<file path="src/rtl/piano_pkg.sv">
// Shared definitions for the piano song path: event word layout, END marker, sequencer states.
package piano_pkg;

    localparam int unsigned EVENT_W   = 8;
    localparam int unsigned NOTE_W    = 4;
    localparam int unsigned BEATS_W   = 3;
    localparam int unsigned REST_W    = 1;

    localparam int unsigned NOTE_LSB  = 0;
    localparam int unsigned BEATS_LSB = 4;
    localparam int unsigned REST_LSB  = 7;

    localparam logic [EVENT_W-1:0] END_EVENT = 8'hFF;

    typedef enum logic [1:0] {
        IDLE,
        FETCH,
        PLAY,
        GAP
    } state_t;

endpackage

</file>
<file path="src/rtl/song_rom.sv">
// Song event table with a registered (1-cycle latency) read.
// TABLE_SEL=0 selects the built-in tune, TABLE_SEL=1 a short characterisation table.
module song_rom
    import piano_pkg::*;
#(
    parameter int unsigned SONG_LEN  = 32,
    parameter int unsigned TABLE_SEL = 0,
    localparam int unsigned AW = (SONG_LEN > 1) ? $clog2(SONG_LEN) : 1
) (
    input  logic               clk,
    input  logic [AW-1:0]      addr,
    output logic [EVENT_W-1:0] data
);

    logic [31:0] idx;

    assign idx = 32'(addr);

    // Registered table lookup; unlisted addresses read as END.
    always_ff @(posedge clk) begin
        data <= END_EVENT;
        if (TABLE_SEL == 1) begin
            case (idx)
                0:       data <= 8'h13;   // note 3, 2 beats
                1:       data <= 8'h85;   // rest, 1 beat
                default: data <= END_EVENT;
            endcase
        end else begin
            case (idx)
                0:       data <= 8'h04;
                1:       data <= 8'h04;
                2:       data <= 8'h05;
                3:       data <= 8'h07;
                4:       data <= 8'h07;
                5:       data <= 8'h05;
                6:       data <= 8'h04;
                7:       data <= 8'h02;
                8:       data <= 8'h00;
                9:       data <= 8'h00;
                10:      data <= 8'h02;
                11:      data <= 8'h04;
                12:      data <= 8'h14;
                13:      data <= 8'h12;
                14:      data <= 8'h80;
                default: data <= END_EVENT;
            endcase
        end
    end

endmodule

</file>
<file path="src/rtl/song_sequencer.sv">
// Autoplay sequencer feeding the tone generator's note/hush inputs.
// Each event = PLAY + articulation GAP + FETCH, totalling beats*BEAT_CYCLES cycles.
// Optional macro SONG_LOOP_EN: wrap to event 0 on END instead of returning to IDLE.
module song_sequencer
    import piano_pkg::*;
#(
    parameter int unsigned BEAT_CYCLES = 25_000_000,
    parameter int unsigned GAP_CYCLES  = 1_000_000,
    parameter int unsigned SONG_LEN    = 32,
    parameter int unsigned TABLE_SEL   = 0
) (
    input  logic              clk,
    input  logic              rst,
    input  logic              start,
    input  logic              stop,
    output logic [NOTE_W-1:0] note,
    output logic              hush,
    output logic              busy,
    output logic              done
);

    localparam int unsigned AW = (SONG_LEN > 1) ? $clog2(SONG_LEN) : 1;
    localparam int unsigned PW = AW + 1;   // one extra bit so addr can reach SONG_LEN
    localparam int unsigned CW = $clog2(8 * BEAT_CYCLES);

    localparam logic [CW-1:0] GAP_LOAD = CW'(GAP_CYCLES - 2);
    localparam logic [CW-1:0] LOAD_1   = CW'(1 * BEAT_CYCLES - GAP_CYCLES - 1);
    localparam logic [CW-1:0] LOAD_2   = CW'(2 * BEAT_CYCLES - GAP_CYCLES - 1);
    localparam logic [CW-1:0] LOAD_3   = CW'(3 * BEAT_CYCLES - GAP_CYCLES - 1);
    localparam logic [CW-1:0] LOAD_4   = CW'(4 * BEAT_CYCLES - GAP_CYCLES - 1);
    localparam logic [CW-1:0] LOAD_5   = CW'(5 * BEAT_CYCLES - GAP_CYCLES - 1);
    localparam logic [CW-1:0] LOAD_6   = CW'(6 * BEAT_CYCLES - GAP_CYCLES - 1);
    localparam logic [CW-1:0] LOAD_7   = CW'(7 * BEAT_CYCLES - GAP_CYCLES - 1);
    localparam logic [CW-1:0] LOAD_8   = CW'(8 * BEAT_CYCLES - GAP_CYCLES - 1);

    state_t              state, state_nxt;
    logic [PW-1:0]       addr, addr_nxt;
    logic [CW-1:0]       cnt, cnt_nxt;
    logic [NOTE_W-1:0]   note_nxt;
    logic                hush_nxt, busy_nxt, done_nxt;

    logic [EVENT_W-1:0]  ev;
    logic [NOTE_W-1:0]   ev_note;
    logic [BEATS_W-1:0]  ev_beats_m1;
    logic [REST_W-1:0]   ev_rest;
    logic                ev_end;
    logic [CW-1:0]       play_load;

    // ROM is addressed with the next address so the event is ready during FETCH.
    song_rom #(
        .SONG_LEN  (SONG_LEN),
        .TABLE_SEL (TABLE_SEL)
    ) u_rom (
        .clk  (clk),
        .addr (addr_nxt[AW-1:0]),
        .data (ev)
    );

    assign ev_note     = ev[NOTE_LSB  +: NOTE_W];
    assign ev_beats_m1 = ev[BEATS_LSB +: BEATS_W];
    assign ev_rest     = ev[REST_LSB  +: REST_W];
    assign ev_end      = (ev == END_EVENT) || (addr == PW'(SONG_LEN));

    // Select the elaborated PLAY counter preload for the event length.
    always_comb begin
        play_load = LOAD_1;
        case (ev_beats_m1)
            3'd0:    play_load = LOAD_1;
            3'd1:    play_load = LOAD_2;
            3'd2:    play_load = LOAD_3;
            3'd3:    play_load = LOAD_4;
            3'd4:    play_load = LOAD_5;
            3'd5:    play_load = LOAD_6;
            3'd6:    play_load = LOAD_7;
            default: play_load = LOAD_8;
        endcase
    end

    // State, address, counter and output registers.
    always_ff @(posedge clk) begin
        if (rst) begin
            state <= IDLE;
            addr  <= '0;
            cnt   <= '0;
            note  <= '0;
            hush  <= 1'b1;
            busy  <= 1'b0;
            done  <= 1'b0;
        end else begin
            state <= state_nxt;
            addr  <= addr_nxt;
            cnt   <= cnt_nxt;
            note  <= note_nxt;
            hush  <= hush_nxt;
            busy  <= busy_nxt;
            done  <= done_nxt;
        end
    end

    // Next-state and next-output decode; outputs are computed for the state being entered.
    always_comb begin
        state_nxt = state;
        addr_nxt  = addr;
        cnt_nxt   = cnt;
        note_nxt  = note;
        hush_nxt  = hush;
        busy_nxt  = busy;
        done_nxt  = 1'b0;

        case (state)
            IDLE: begin
                note_nxt = '0;
                hush_nxt = 1'b1;
                busy_nxt = 1'b0;
                if (start) begin
                    state_nxt = FETCH;
                    addr_nxt  = '0;
                    busy_nxt  = 1'b1;
                end
            end
            FETCH: begin
                if (ev_end) begin
                    done_nxt = 1'b1;
`ifdef SONG_LOOP_EN
                    state_nxt = FETCH;
                    addr_nxt  = '0;
`else
                    state_nxt = IDLE;
                    addr_nxt  = '0;
                    note_nxt  = '0;
                    hush_nxt  = 1'b1;
                    busy_nxt  = 1'b0;
`endif
                end else begin
                    state_nxt = PLAY;
                    cnt_nxt   = play_load;
                    note_nxt  = ev_note;
                    hush_nxt  = ev_rest[0];
                end
            end
            PLAY: begin
                if (cnt == '0) begin
                    state_nxt = GAP;
                    cnt_nxt   = GAP_LOAD;
                    hush_nxt  = 1'b1;
                end else begin
                    cnt_nxt = cnt - 1'b1;
                end
            end
            GAP: begin
                if (cnt == '0) begin
                    state_nxt = FETCH;
                    addr_nxt  = addr + 1'b1;
                end else begin
                    cnt_nxt = cnt - 1'b1;
                end
            end
            default: begin
                state_nxt = IDLE;
            end
        endcase

        // Abort from any state; also makes stop win over a simultaneous start.
        if (stop) begin
            state_nxt = IDLE;
            addr_nxt  = '0;
            cnt_nxt   = '0;
            note_nxt  = '0;
            hush_nxt  = 1'b1;
            busy_nxt  = 1'b0;
            done_nxt  = 1'b0;
        end
    end

endmodule
</file>
<file path="config.mk">
export PLATFORM = ihp-sg13g2
export DESIGN_NAME = song_sequencer
export DESIGN_NICKNAME = d
export VERILOG_FILES = /design/src/rtl/piano_pkg.sv /design/src/rtl/song_rom.sv /design/src/rtl/song_sequencer.sv
export SDC_FILE = /design/constraint.sdc
export NUM_CORES = 1
export LEC_CHECK = 0
export BUFFER_PORTS_ARGS = -buffer_cell sg13g2_buf_2
export CORE_ASPECT_RATIO = 0.9
export CORE_MARGIN = 20
export CORE_UTILIZATION = 50
export CTS_CLUSTER_DIAMETER = 80
export CTS_CLUSTER_SIZE = 6
export DETAILED_ROUTE_END_ITERATION = 12
export PLACE_DENSITY = 0.68
export RECOVER_POWER = 100
export REMOVE_ABC_BUFFERS = 1
export SYNTH_ARGS = -nofsm -noshare
export SYNTH_HDL_FRONTEND = slang
export SYNTH_HIERARCHICAL = 1
export SYNTH_SLANG_ARGS = --single-unit
</file>
<file path="constraint.sdc">
create_clock -name clk -period 2.4 [get_ports clk]
set_clock_uncertainty 0.1 [all_clocks]
set_input_delay 0.12 -clock clk [delete_from_list [all_inputs] [get_ports clk]]
set_output_delay 0.12 -clock clk [all_outputs]
set_load 0.05 [all_outputs]
</file>
; ---- Word-level counts from Yosys, hierarchy flattened
; Memory sizes are Yosys's and may differ from the RTL's. A register that Yosys moved wholly into a read port is not among the register bits.
; Cells that the tools add are included.
[totals]
reg_bits = 43
output_inout_bits = 7
memories = 1
latchBits = 0
romBits = 128
ramBits = 0
[op_classes]
addsub = 2
n_shift = 0
order_cmp = 0
n_eq_ne = 17
n_reduce_logical = 17
bitwise_logic = 1
n_mul = 0
muxes = 24
n_div = 0
[memory_table]
columns = memory, words, width, rd, rd_clocked_by_memory_dff, write_ports, line_no
row1 = (no name shown), 16, 8, 1, 1, 0, song_rom.sv:29  ; case (idx)
[op_table]
columns = operator, n
row1 = $pmux W28 S7, 1
row2 = $mux W28, 3
row3 = $pmux W28 S3, 1
row4 = $logic_not A28 Y1, 2
row5 = $sub A28 B1 Y28 const B, 1
row6 = $mux W6, 3
row7 = $pmux W6 S3, 1
row8 = $ne A2 B2 Y1 const B, 6
row9 = $eq A3 B3 Y1 const B, 3
row10 = $reduce_bool A3 Y1, 3
row11 = $eq A8 B8 Y1 const B, 1
row12 = $mux W2, 4
row13 = $pmux W2 S4, 1
row14 = $pmux W4 S2, 1
row15 = $add A6 B1 Y6 const B, 1
row16 = $eq A3 B2 Y1 const B, 2
row17 = $eq A6 B6 Y1 const B, 1
row18 = $reduce_and A3 Y1, 2
row19 = $mux W1, 5
row20 = $mux W5, 1
row21 = $eq A2 B2 Y1 const B, 2
row22 = $mux W4, 1
row23 = $reduce_and A2 Y1, 2
row24 = $reduce_and A4 Y1, 1
row25 = other kinds (12), 12

; ---- Logic depth before layout (Yosys ltp)
; Gate-level depths: netlist (run 1).
[logic_depth]
depth_word = 7
mapped_depth = 12
mapped_depth_nobuf = 9

; ---- Modules after synthesis
; Netlist (run 1), hierarchy kept.
[by_module_without_submodules]
columns = module, area_per_inst_um2, n_inst, cells_each
row1 = song_sequencer, 5237.9, 1, 374
row2 = song_rom, 604.2, 1, 36

; ---- Least setup slack after synthesis (run 1)
; OpenSTA, ideal clock, no wires.
[synth_timing]
path_kind = register to register
start = register cnt[21]
end = register u_rom.data[0]
t_arrival_ps = 1652
path_buffers = 1
stages_incl_launch_ff = 11
path_slack_ps = 532
cell_sequence = dfrbpq_1 nor4_2 nand3_1 nor4_1 mux2_1 o21ai_1 nor2b_1 buf_4 nand3_1 a21oi_1 or3_1
[synth_via]
word_cells_on_any_way = 6
[synth_rtl]
columns = element, line_no
row1 = from (decl), song_sequencer.sv:38  ; logic [CW-1:0] cnt, cnt_nxt;
row2 = from (signal assigned), song_sequencer.sv:92  ; cnt <= cnt_nxt;
row3 = $logic_not A28 Y1, song_sequencer.sv:151  ; if (cnt == '0) begin
row4 = $mux W6, song_sequencer.sv:151
row5 = $pmux W6 S3, song_sequencer.sv:110  ; case (state)
row6 = $mux W5, song_sequencer.sv:164  ; if (stop) begin
row7 = named net addr_nxt[3], song_sequencer.sv:37  ; logic [PW-1:0] addr, addr_nxt;
row8 = to (decl), song_rom.sv:12  ; output logic [EVENT_W-1:0] data
; The timed path passes the listed nets, and every way through them passes these cells. The select of a mux whose other input is x is not followed.
; A chain may end at the register's enable or synchronous reset.

; ---- Final worst setup path (run 1)
[layout_timing]
start = register cnt[10]
end = register u_rom.data[1]
; Same word-level chain as after synthesis.

==> results of run 1 <==
[what timing repair did]
| action | in CTS | in global routing |
|---|---|---|
| hold buffers | 0 | 1 |
| resized for setup | 0 | 1 |
| endpoints found under the hold margin | 0 | 2 |
| setup endpoints to repair | 0 | 1 |
| setup buffers | 0 | 0 |
[power by group]
part | internal, mW | switching (mW)
registers | 1.11 | 0.00934
logic | 0.0600 | 0.125
clock network | 0.147 | 0.189
total | 1.32 | 0.324
[worst paths after layout]
kind                        start                  endpoint  slack (ns)  cells after the start
min                           rst        addr[0]$_SDFF_PP0_        0.07                      3
max          cnt[10]$_SDFFE_PP0P_  u_rom/data[1]$_SDFF_PP1_        0.19                      9
max reg2reg  cnt[10]$_SDFFE_PP0P_  u_rom/data[1]$_SDFF_PP1_        0.19                      9
min reg2reg     busy$_SDFFE_PP0P_         busy$_SDFFE_PP0P_        0.20                      2
[final cells by class]
class / instances / area [um^2]
Multi-Input combinational cell: 315 / 3090
Clock inverter: 7 / 38.1
Fill cell: 647 / 4720
Sequential cell: 49 / 2400
Inverter: 18 / 98.0
Tie cell: 49 / 356
Clock buffer: 9 / 131
Timing Repair Buffer: 46 / 348
[registers in the layout, indices dropped and copies added (netlist names)]
register,cells
addr,6
busy,1
cnt,28
done,1
hush,1
note,4
state,2
u_rom/data,6
[Yosys cell counts, drive strengths merged]
| library cell | number | share of area (%) |
|---|---|---|
| dfrbpq | 49 | 41 |
| o21ai | 35 | 5.4 |
| a21oi | 34 | 5.3 |
| nor2 | 34 | 4.2 |
| nand3 | 29 | 4.5 |
| nand2 | 28 | 3.5 |
| buf | 26 | 4.0 |
| nor3 | 22 | 3.7 |
| inv | 18 | 1.7 |
| nor4 | 16 | 3.4 |
| and2 | 15 | 2.3 |
| nor2b | 15 | 2.3 |
| nand4 | 13 | 2.4 |
| nand2b | 12 | 1.9 |
| a221oi | 9 | 2.2 |
| or2 | 9 | 1.5 |
| a22oi | 8 | 1.5 |
| or4 | 7 | 1.7 |
| mux2 | 6 | 1.9 |
| nand3b | 6 | 1.3 |
| xnor2 | 6 | 1.5 |
| a21o | 4 | 0.87 |
| and4 | 3 | 0.75 |
| and3 | 2 | 0.43 |
| or3 | 2 | 0.43 |
| tiehi | 2 | 0.25 |
[layout by cell type (no fill, tap or decap), drive strengths merged, types with 16 or more instances in the layout]
| master | count |
|---|---|
| nand3 | 29 |
| tiehi | 49 |
| a21oi | 34 |
| buf | 54 |
| dfrbpq | 49 |
| nor3 | 22 |
| o21ai | 35 |
| inv | 25 |
| nor2 | 34 |
| nand2 | 28 |
| nor4 | 16 |
[metal layers]
| metal | share of wire, % | vias up |
|---|---|---|
| Metal5 | 0.16 | - |
| Metal4 | 2.7 | 2 |
| Metal3 | 47 | 56 |
| Metal2 | 50 | 1382 |
| Metal1 | - | 1617 |
[logic make-up after synthesis]
logic type,Yosys count,synth area share (%)
and+or+nand+nor,213,34.3
AOI/OAI and AO/OA,90,15.3
DFF,49,41.1
buffers and inverters,44,5.71
xor gates and xnor gates,6,1.49
muxes,6,1.86
other,2,0.248
[worst max-delay path: stages, from the launching register on]
cell	delay (ns)
dfrbpq_1	0.25
nor4_1	0.34
nand3b_1	0.23
nor4_1	0.22
mux2_1	0.21
o21ai_1	0.06
nor2b_1	0.28
buf_1	0.19
a21oi_1	0.10
o21ai_1	0.12
[metrics by stage]
step	instances	setup WS [ns]	hold WS (ns)	power (mW)
detailed placement	476	0.232	0.194	1.32
global placement	476	0.313	0.189	1.32
global route	493	0.0205	0.0504	1.70
CTS	492	0.199	0.00118	1.65
floorplan	431	0.279	0.150	1.26
finish	493	0.191	0.0658	1.64
==> metrics.yaml, run 1 <==
fin_nets: 492
fp-row-count: 26
rsz0062_at_grt: "false"
antenna_cells: 0
worst_setup_path_end_kind: "register"
metal4_length_um: 310
clk_latency_ns: 0.24
layout-drive-gt1-share_pct: 3.45
slew_headroom_pct: 80.4
yosys_warnings: 4
grt_util_all_layers_pct: 7.26
core-area_um2: 11200
worstPathArrival_ns: 2.21
p_leak_nw: 313
ys_ff_latch: 49
worstSetupPathType: "register to register"
clockBufferDepth: 2
die_x_um: 154
ioPinCount: 11
cts_buffers: 9
fanout_violations: 0
utilization_pct: 57.8
fin_crit_sh_pct: 92.1
synth_area_um2: 5840
fin_area_um2: 6460
die_y_um: 143
vias: 3057
syn_avg_cell_area_um2: 14.2
power.density_nw_per_um2: 254
hpwl_mm: 8.83
routed_via_density: 6.20
period_needed_ns: 2.21
metal4_usage_pct: 0.0430
grt_pass1_vias: 3015
n_tap_cell: 0
fmax_mhz: 453
drtIter0Drc: 173
hold_path.class: "input pin to register"
use_metal3_pct: 12.2
outcome: "completed"
grt-busiest-layer: "Metal2"
drtAntennaViolNets: 0
area_growth_pct: 10.6
postPlaceCellArea_um2: 6290
grt_pass1_wl_mm: 18.1
wl_metal2_mm: 5.74
clock_sinks: 49
routed_wl_mm: 11.4
firstDrtPassIters: 4
initial_core_util_pct: 52.3
cts-root-buf: "buf_4"
worstPathRequired_ns: 2.40
ys_seq_area_share_pct: 41.1
cts_max_level: 3
grt_overflow: 0
peakVddDrop_v: 0.00381
grt_use_metal2_pct: 17.5
finalHoldViolations: 0
synth_cells: 410
ys_types: 32
antenna_found_initial: 0
die_area_um2: 21900
route.detailed.drc: 0
setup_viol: 0
metal3WireLength_mm: 5.32
tns_ns: 0
cap_violations: 0
tritoncts: "done"
avgRoutedWirePerCell_um: 23.1
place.gp.congestion: 0.460
worstPathMaxFanout: 7
clkTransAtPathRegs_ns: 0.05
grt_start_max_net_pins: 9
drv_slew: 0
io_buffers: 10
start_kind: "register"
worst_pin_slew_ns: 0.491
Power figures use the tool's default switching activity.
==> run 2, diff against run 1 <==
--- a/config.mk
+++ b/config.mk
@@ -5,6 +5,7 @@
 export SDC_FILE = /design/constraint.sdc
 export NUM_CORES = 1
 export LEC_CHECK = 0
+export ABC_AREA = 1
 export BUFFER_PORTS_ARGS = -buffer_cell sg13g2_buf_2
 export CORE_ASPECT_RATIO = 0.9
 export CORE_MARGIN = 20
@@ -15,6 +16,7 @@
 export PLACE_DENSITY = 0.68
 export RECOVER_POWER = 100
 export REMOVE_ABC_BUFFERS = 1
+export SETUP_SLACK_MARGIN = 0.2
 export SYNTH_ARGS = -nofsm -noshare
 export SYNTH_HDL_FRONTEND = slang
 export SYNTH_HIERARCHICAL = 1
==> run 2 against run 1 <==
Compared with the run above:
- via count fell by 11%
- register-to-register slack improved by 0.07 ns
- synthesized area fell by 8.9%
- critical path depth rose by 3
- combinational power barely moved
- largest cell class unchanged
==> metrics.yaml, run 2 <==
outcome: "completed"  # unchanged
hold_path.class: "input pin to register"  # unchanged
cts_max_level: 3  # unchanged
die_y_um: 138  # was 143 um
start_kind: "register"  # unchanged
ff2ff_path_depth: 12  # was 9
core-area_um2: 10300  # was 11200 um^2
drv_slew: 0  # unchanged
largest_reg_flops: 28  # unchanged
wl_metal2_mm: 5.13  # was 5.74 mm
fin_hold_ws_ns: 0.0265  # was 0.0658 ns
clockBufferDepth: 2  # unchanged
mostFrequentLayoutCells: "nand2_1, nor2_1, inv_1"  # was dfrbpq_1, tiehi, buf_1
slew_headroom_pct: 84.8  # was 80.4%
holdPathEnd: "state[0]$_SDFFE_PP0P_"  # was addr[0]$_SDFF_PP0_
fanout_violations: 0  # unchanged
min-delay-start: "start"  # was rst
power.share.clock_pct: 20.1  # was 20.5%
ys_ff_latch: 49  # unchanged
area_growth_pct: 11.7  # was 10.6%
ys_seq_area_share_pct: 45.1  # was 41.1%
grt_overflow: 0  # unchanged
cap_violations: 0  # unchanged
metal3WireLength_mm: 4.00  # was 5.32 mm
power_frac_seq_pct: 68.4  # was 68.2%
top_regs: "cnt: 28 flops, addr: 6 flops, u_rom/data: 6 flops"  # unchanged
clock_sinks: 49  # unchanged
fmax_mhz: 468  # was 453 MHz
n_tap_cell: 0  # unchanged
drtAntennaViolNets: 0  # unchanged
synth_cells: 388  # was 410
fill_cells: 608  # was 647
peakVddDrop_v: 0.00330  # was 0.00381 V
worstPathRequired_ns: 2.41  # was 2.40 ns
drtIter0Drc: 168  # was 173
fin_crit_sh_pct: 89.1  # was 92.1%
regMostFlops: "cnt"  # unchanged
antenna_cells: 0  # unchanged
r2r-end: "cnt[12]$_SDFFE_PP0P_"  # was u_rom/data[1]$_SDFF_PP1_
grt_pass1_vias: 2630  # was 3015
finalHoldViolations: 0  # unchanged
fin_nets: 473  # was 492
setup_viol: 0  # unchanged
grt_util_all_layers_pct: 6.50  # was 7.26%
yosys_most_used_dff: "dfrbpq_1"  # unchanged
avgRoutedWirePerCell_um: 19.9  # was 23.1 um
layout-drive-gt1-share_pct: 5.27  # was 3.45%
die_area_um2: 20500  # was 21900 um^2
vias: 2708  # was 3057
critPathSlowestCell: "dfrbpq_1"  # was nor4_1
hpwl_mm: 7.40  # was 8.83 mm
routed_wl_mm: 9.43  # was 11.4 mm
firstDrtPassIters: 4  # unchanged
worstPathMaxFanout: 7  # unchanged
worst_setup_path_end_kind: "register"  # unchanged
p_switching_mw: 0.318  # was 0.324 mW
max_stage_delay_ns: 0.21  # was 0.34 ns
initial_core_util_pct: 51.9  # was 52.3%
ys_types: 31  # was 32
cp_num_buf_inv: 3  # was 1
die_x_um: 149  # was 154 um
period_needed_ns: 2.14  # was 2.21 ns
routed_via_density: 5.71  # was 6.20
syn_avg_cell_area_um2: 13.7  # was 14.2 um^2
ff2ff_setup_slack_ns: 0.26  # was 0.19 ns
p_int_mw: 1.32  # about the same
route.detailed.drc: 0  # unchanged
worstPathArrival_ns: 2.15  # was 2.21 ns
ioPinCount: 11  # unchanged
cp_num_cells: 12  # was 9
grt_pass1_wl_mm: 15.4  # was 18.1 mm
worst_pin_slew_ns: 0.382  # was 0.491 ns
metal4_length_um: 303  # was 310 um
yosys_warnings: 4  # unchanged
cts-root-buf: "buf_4"  # unchanged
antenna_found_initial: 0  # unchanged
tns_ns: 0  # unchanged
fp-row-count: 25  # was 26
combPwrFrac_pct: 11.5  # was 11.3%
cts_buffers: 9  # unchanged
clk_latency_ns: 0.23  # was 0.24 ns
synth.most_common_cell: "nand2_1"  # was dfrbpq_1
synth_area_leader_cell: "dfrbpq_1"  # unchanged
r2r-start: "cnt[0]$_SDFFE_PP0P_"  # was cnt[10]$_SDFFE_PP0P_
tritoncts: "done"  # unchanged
clkTransAtPathRegs_ns: 0.05  # about the same
synth_area_um2: 5330  # was 5840 um^2
min_delay_path_depth: 3  # unchanged
synth_top_area_share_pct: 45.1  # was 41.1%
path_cells: "nor2_2, nand3_1, nor4_2, nand4_1, nor3_1, buf_8, nand2_2, buf_1, nand2_2, buf_1, nor2_1, a21oi_1"  # was nor4_1, nand3b_1, nor4_1, mux2_1, o21ai_1, nor2b_1, buf_1, a21oi_1, o21ai_1
rsz0062_at_grt: "true"  # was false
p_sw_share_pct: 19.4  # was 19.7%
final_common_cell: "nand2_1"
io_buffers: 10  # unchanged
crit_family: "simple AND/OR/NAND/NOR gates"  # unchanged
netlist_top_cells_count: "nand2_1, nor2_1, dfrbpq_1"  # was dfrbpq_1, o21ai_1, a21oi_1, nor2_1, nand3_1
yosys-top-cells-area: "dfrbpq_1, nand2_1, a21oi_1"  # was dfrbpq_1, o21ai_1, a21oi_1
p_leak_nw: 283  # was 313 nW
grt_start_max_net_pins: 9  # unchanged
place.gp.congestion: 0.471  # was 0.460
power.density_nw_per_um2: 276  # was 254 nW/um^2
worstSetupPathType: "register to register"  # unchanged
-- run 2: cell count changes after synthesis, moves of 8 or more --
cell / delta
nor2_1: +17
and2_1: -13
nor4_1: -10
nor3_1: -11
nand2_1: +32
nand3_1: -10
inv_1: +24
a21oi_1: +8
a221oi_1: -9
-- run 2: timing repair --
action	in CTS	in global routing
setup endpoints to repair	0	23
resized for setup	0	7
setup buffers	0	5
hold endpoints to repair	4	0
hold buffers	1	0
-- run 2: power groups by stage --
stage               sequential [mW]  clock (mW)  combinational [mW]
CTS                            1.12       0.344               0.170
floorplan                      1.14           0               0.121
global route                   1.12       0.377               0.208
finish                         1.12       0.331               0.188
global placement               1.14           0               0.165
detailed placement             1.14           0               0.169
-- run 2: worst max-delay path by stage --
stage / startpoint / endpoint / slack, ns
floorplan: cnt[0]$_SDFFE_PP0P_ / u_rom/data[0]$_SDFF_PP1_ / 0.43
global placement: cnt[0]$_SDFFE_PP0P_ / u_rom/data[0]$_SDFF_PP1_ / 0.36
detailed placement: cnt[0]$_SDFFE_PP0P_ / u_rom/data[2]$_SDFF_PP1_ / 0.32
CTS: cnt[0]$_SDFFE_PP0P_ / u_rom/data[2]$_SDFF_PP1_ / 0.30
global route: cnt[0]$_SDFFE_PP0P_ / cnt[12]$_SDFFE_PP0P_ / 0.11
finish: cnt[0]$_SDFFE_PP0P_ / cnt[12]$_SDFFE_PP0P_ / 0.26
-- run 2: routing by layer --
layer | global-route usage, % | part of all wire (%)
Metal3 | 10.2 | 42
Metal4 | 0 | 3.2
Metal5 | 0 | 0
Metal2 | 16.4 | 54
-- run 2: worst min-delay path, delay by kind of cell --
kind	cells	cell delay [ns]
buffers and inverters	1	0.07
AND/OR/NAND/NOR	1	0.07
AO/OA/AOI/OAI	1	0.07
-- run 2: layout make-up --
cell class              instances  area [um^2]  area share [%]
multi-input cells             280         2480            41.7
flip-flops and latches         49         2400            40.4
tie cells                      49          356            5.98
repair buffers                 36          292            4.91
inverters                      44          252            4.24
clock buffers                   9          131            2.20
clock inverters                 7         38.1           0.641
-- run 2: logic make-up after synthesis --
group	share of synthesized area [%]
buf+inv	7.94
simple gates	28.8
compound gates	16.3
xor+xnor	1.64
flops	45.1
other cells	0.273
-- run 2: stage by stage --
step,total power [mW],util (%),worst slack (ns),cells,cell area (um^2)
final,1.64,58.0,0.262,474,5950
after global placement,1.30,56.0,0.361,452,5740
after global routing,1.71,58.0,0.107,474,5950
after detailed placement,1.31,56.0,0.319,452,5740
after CTS,1.64,57.8,0.297,469,5920
after floorplan,1.26,-,0.433,422,5500
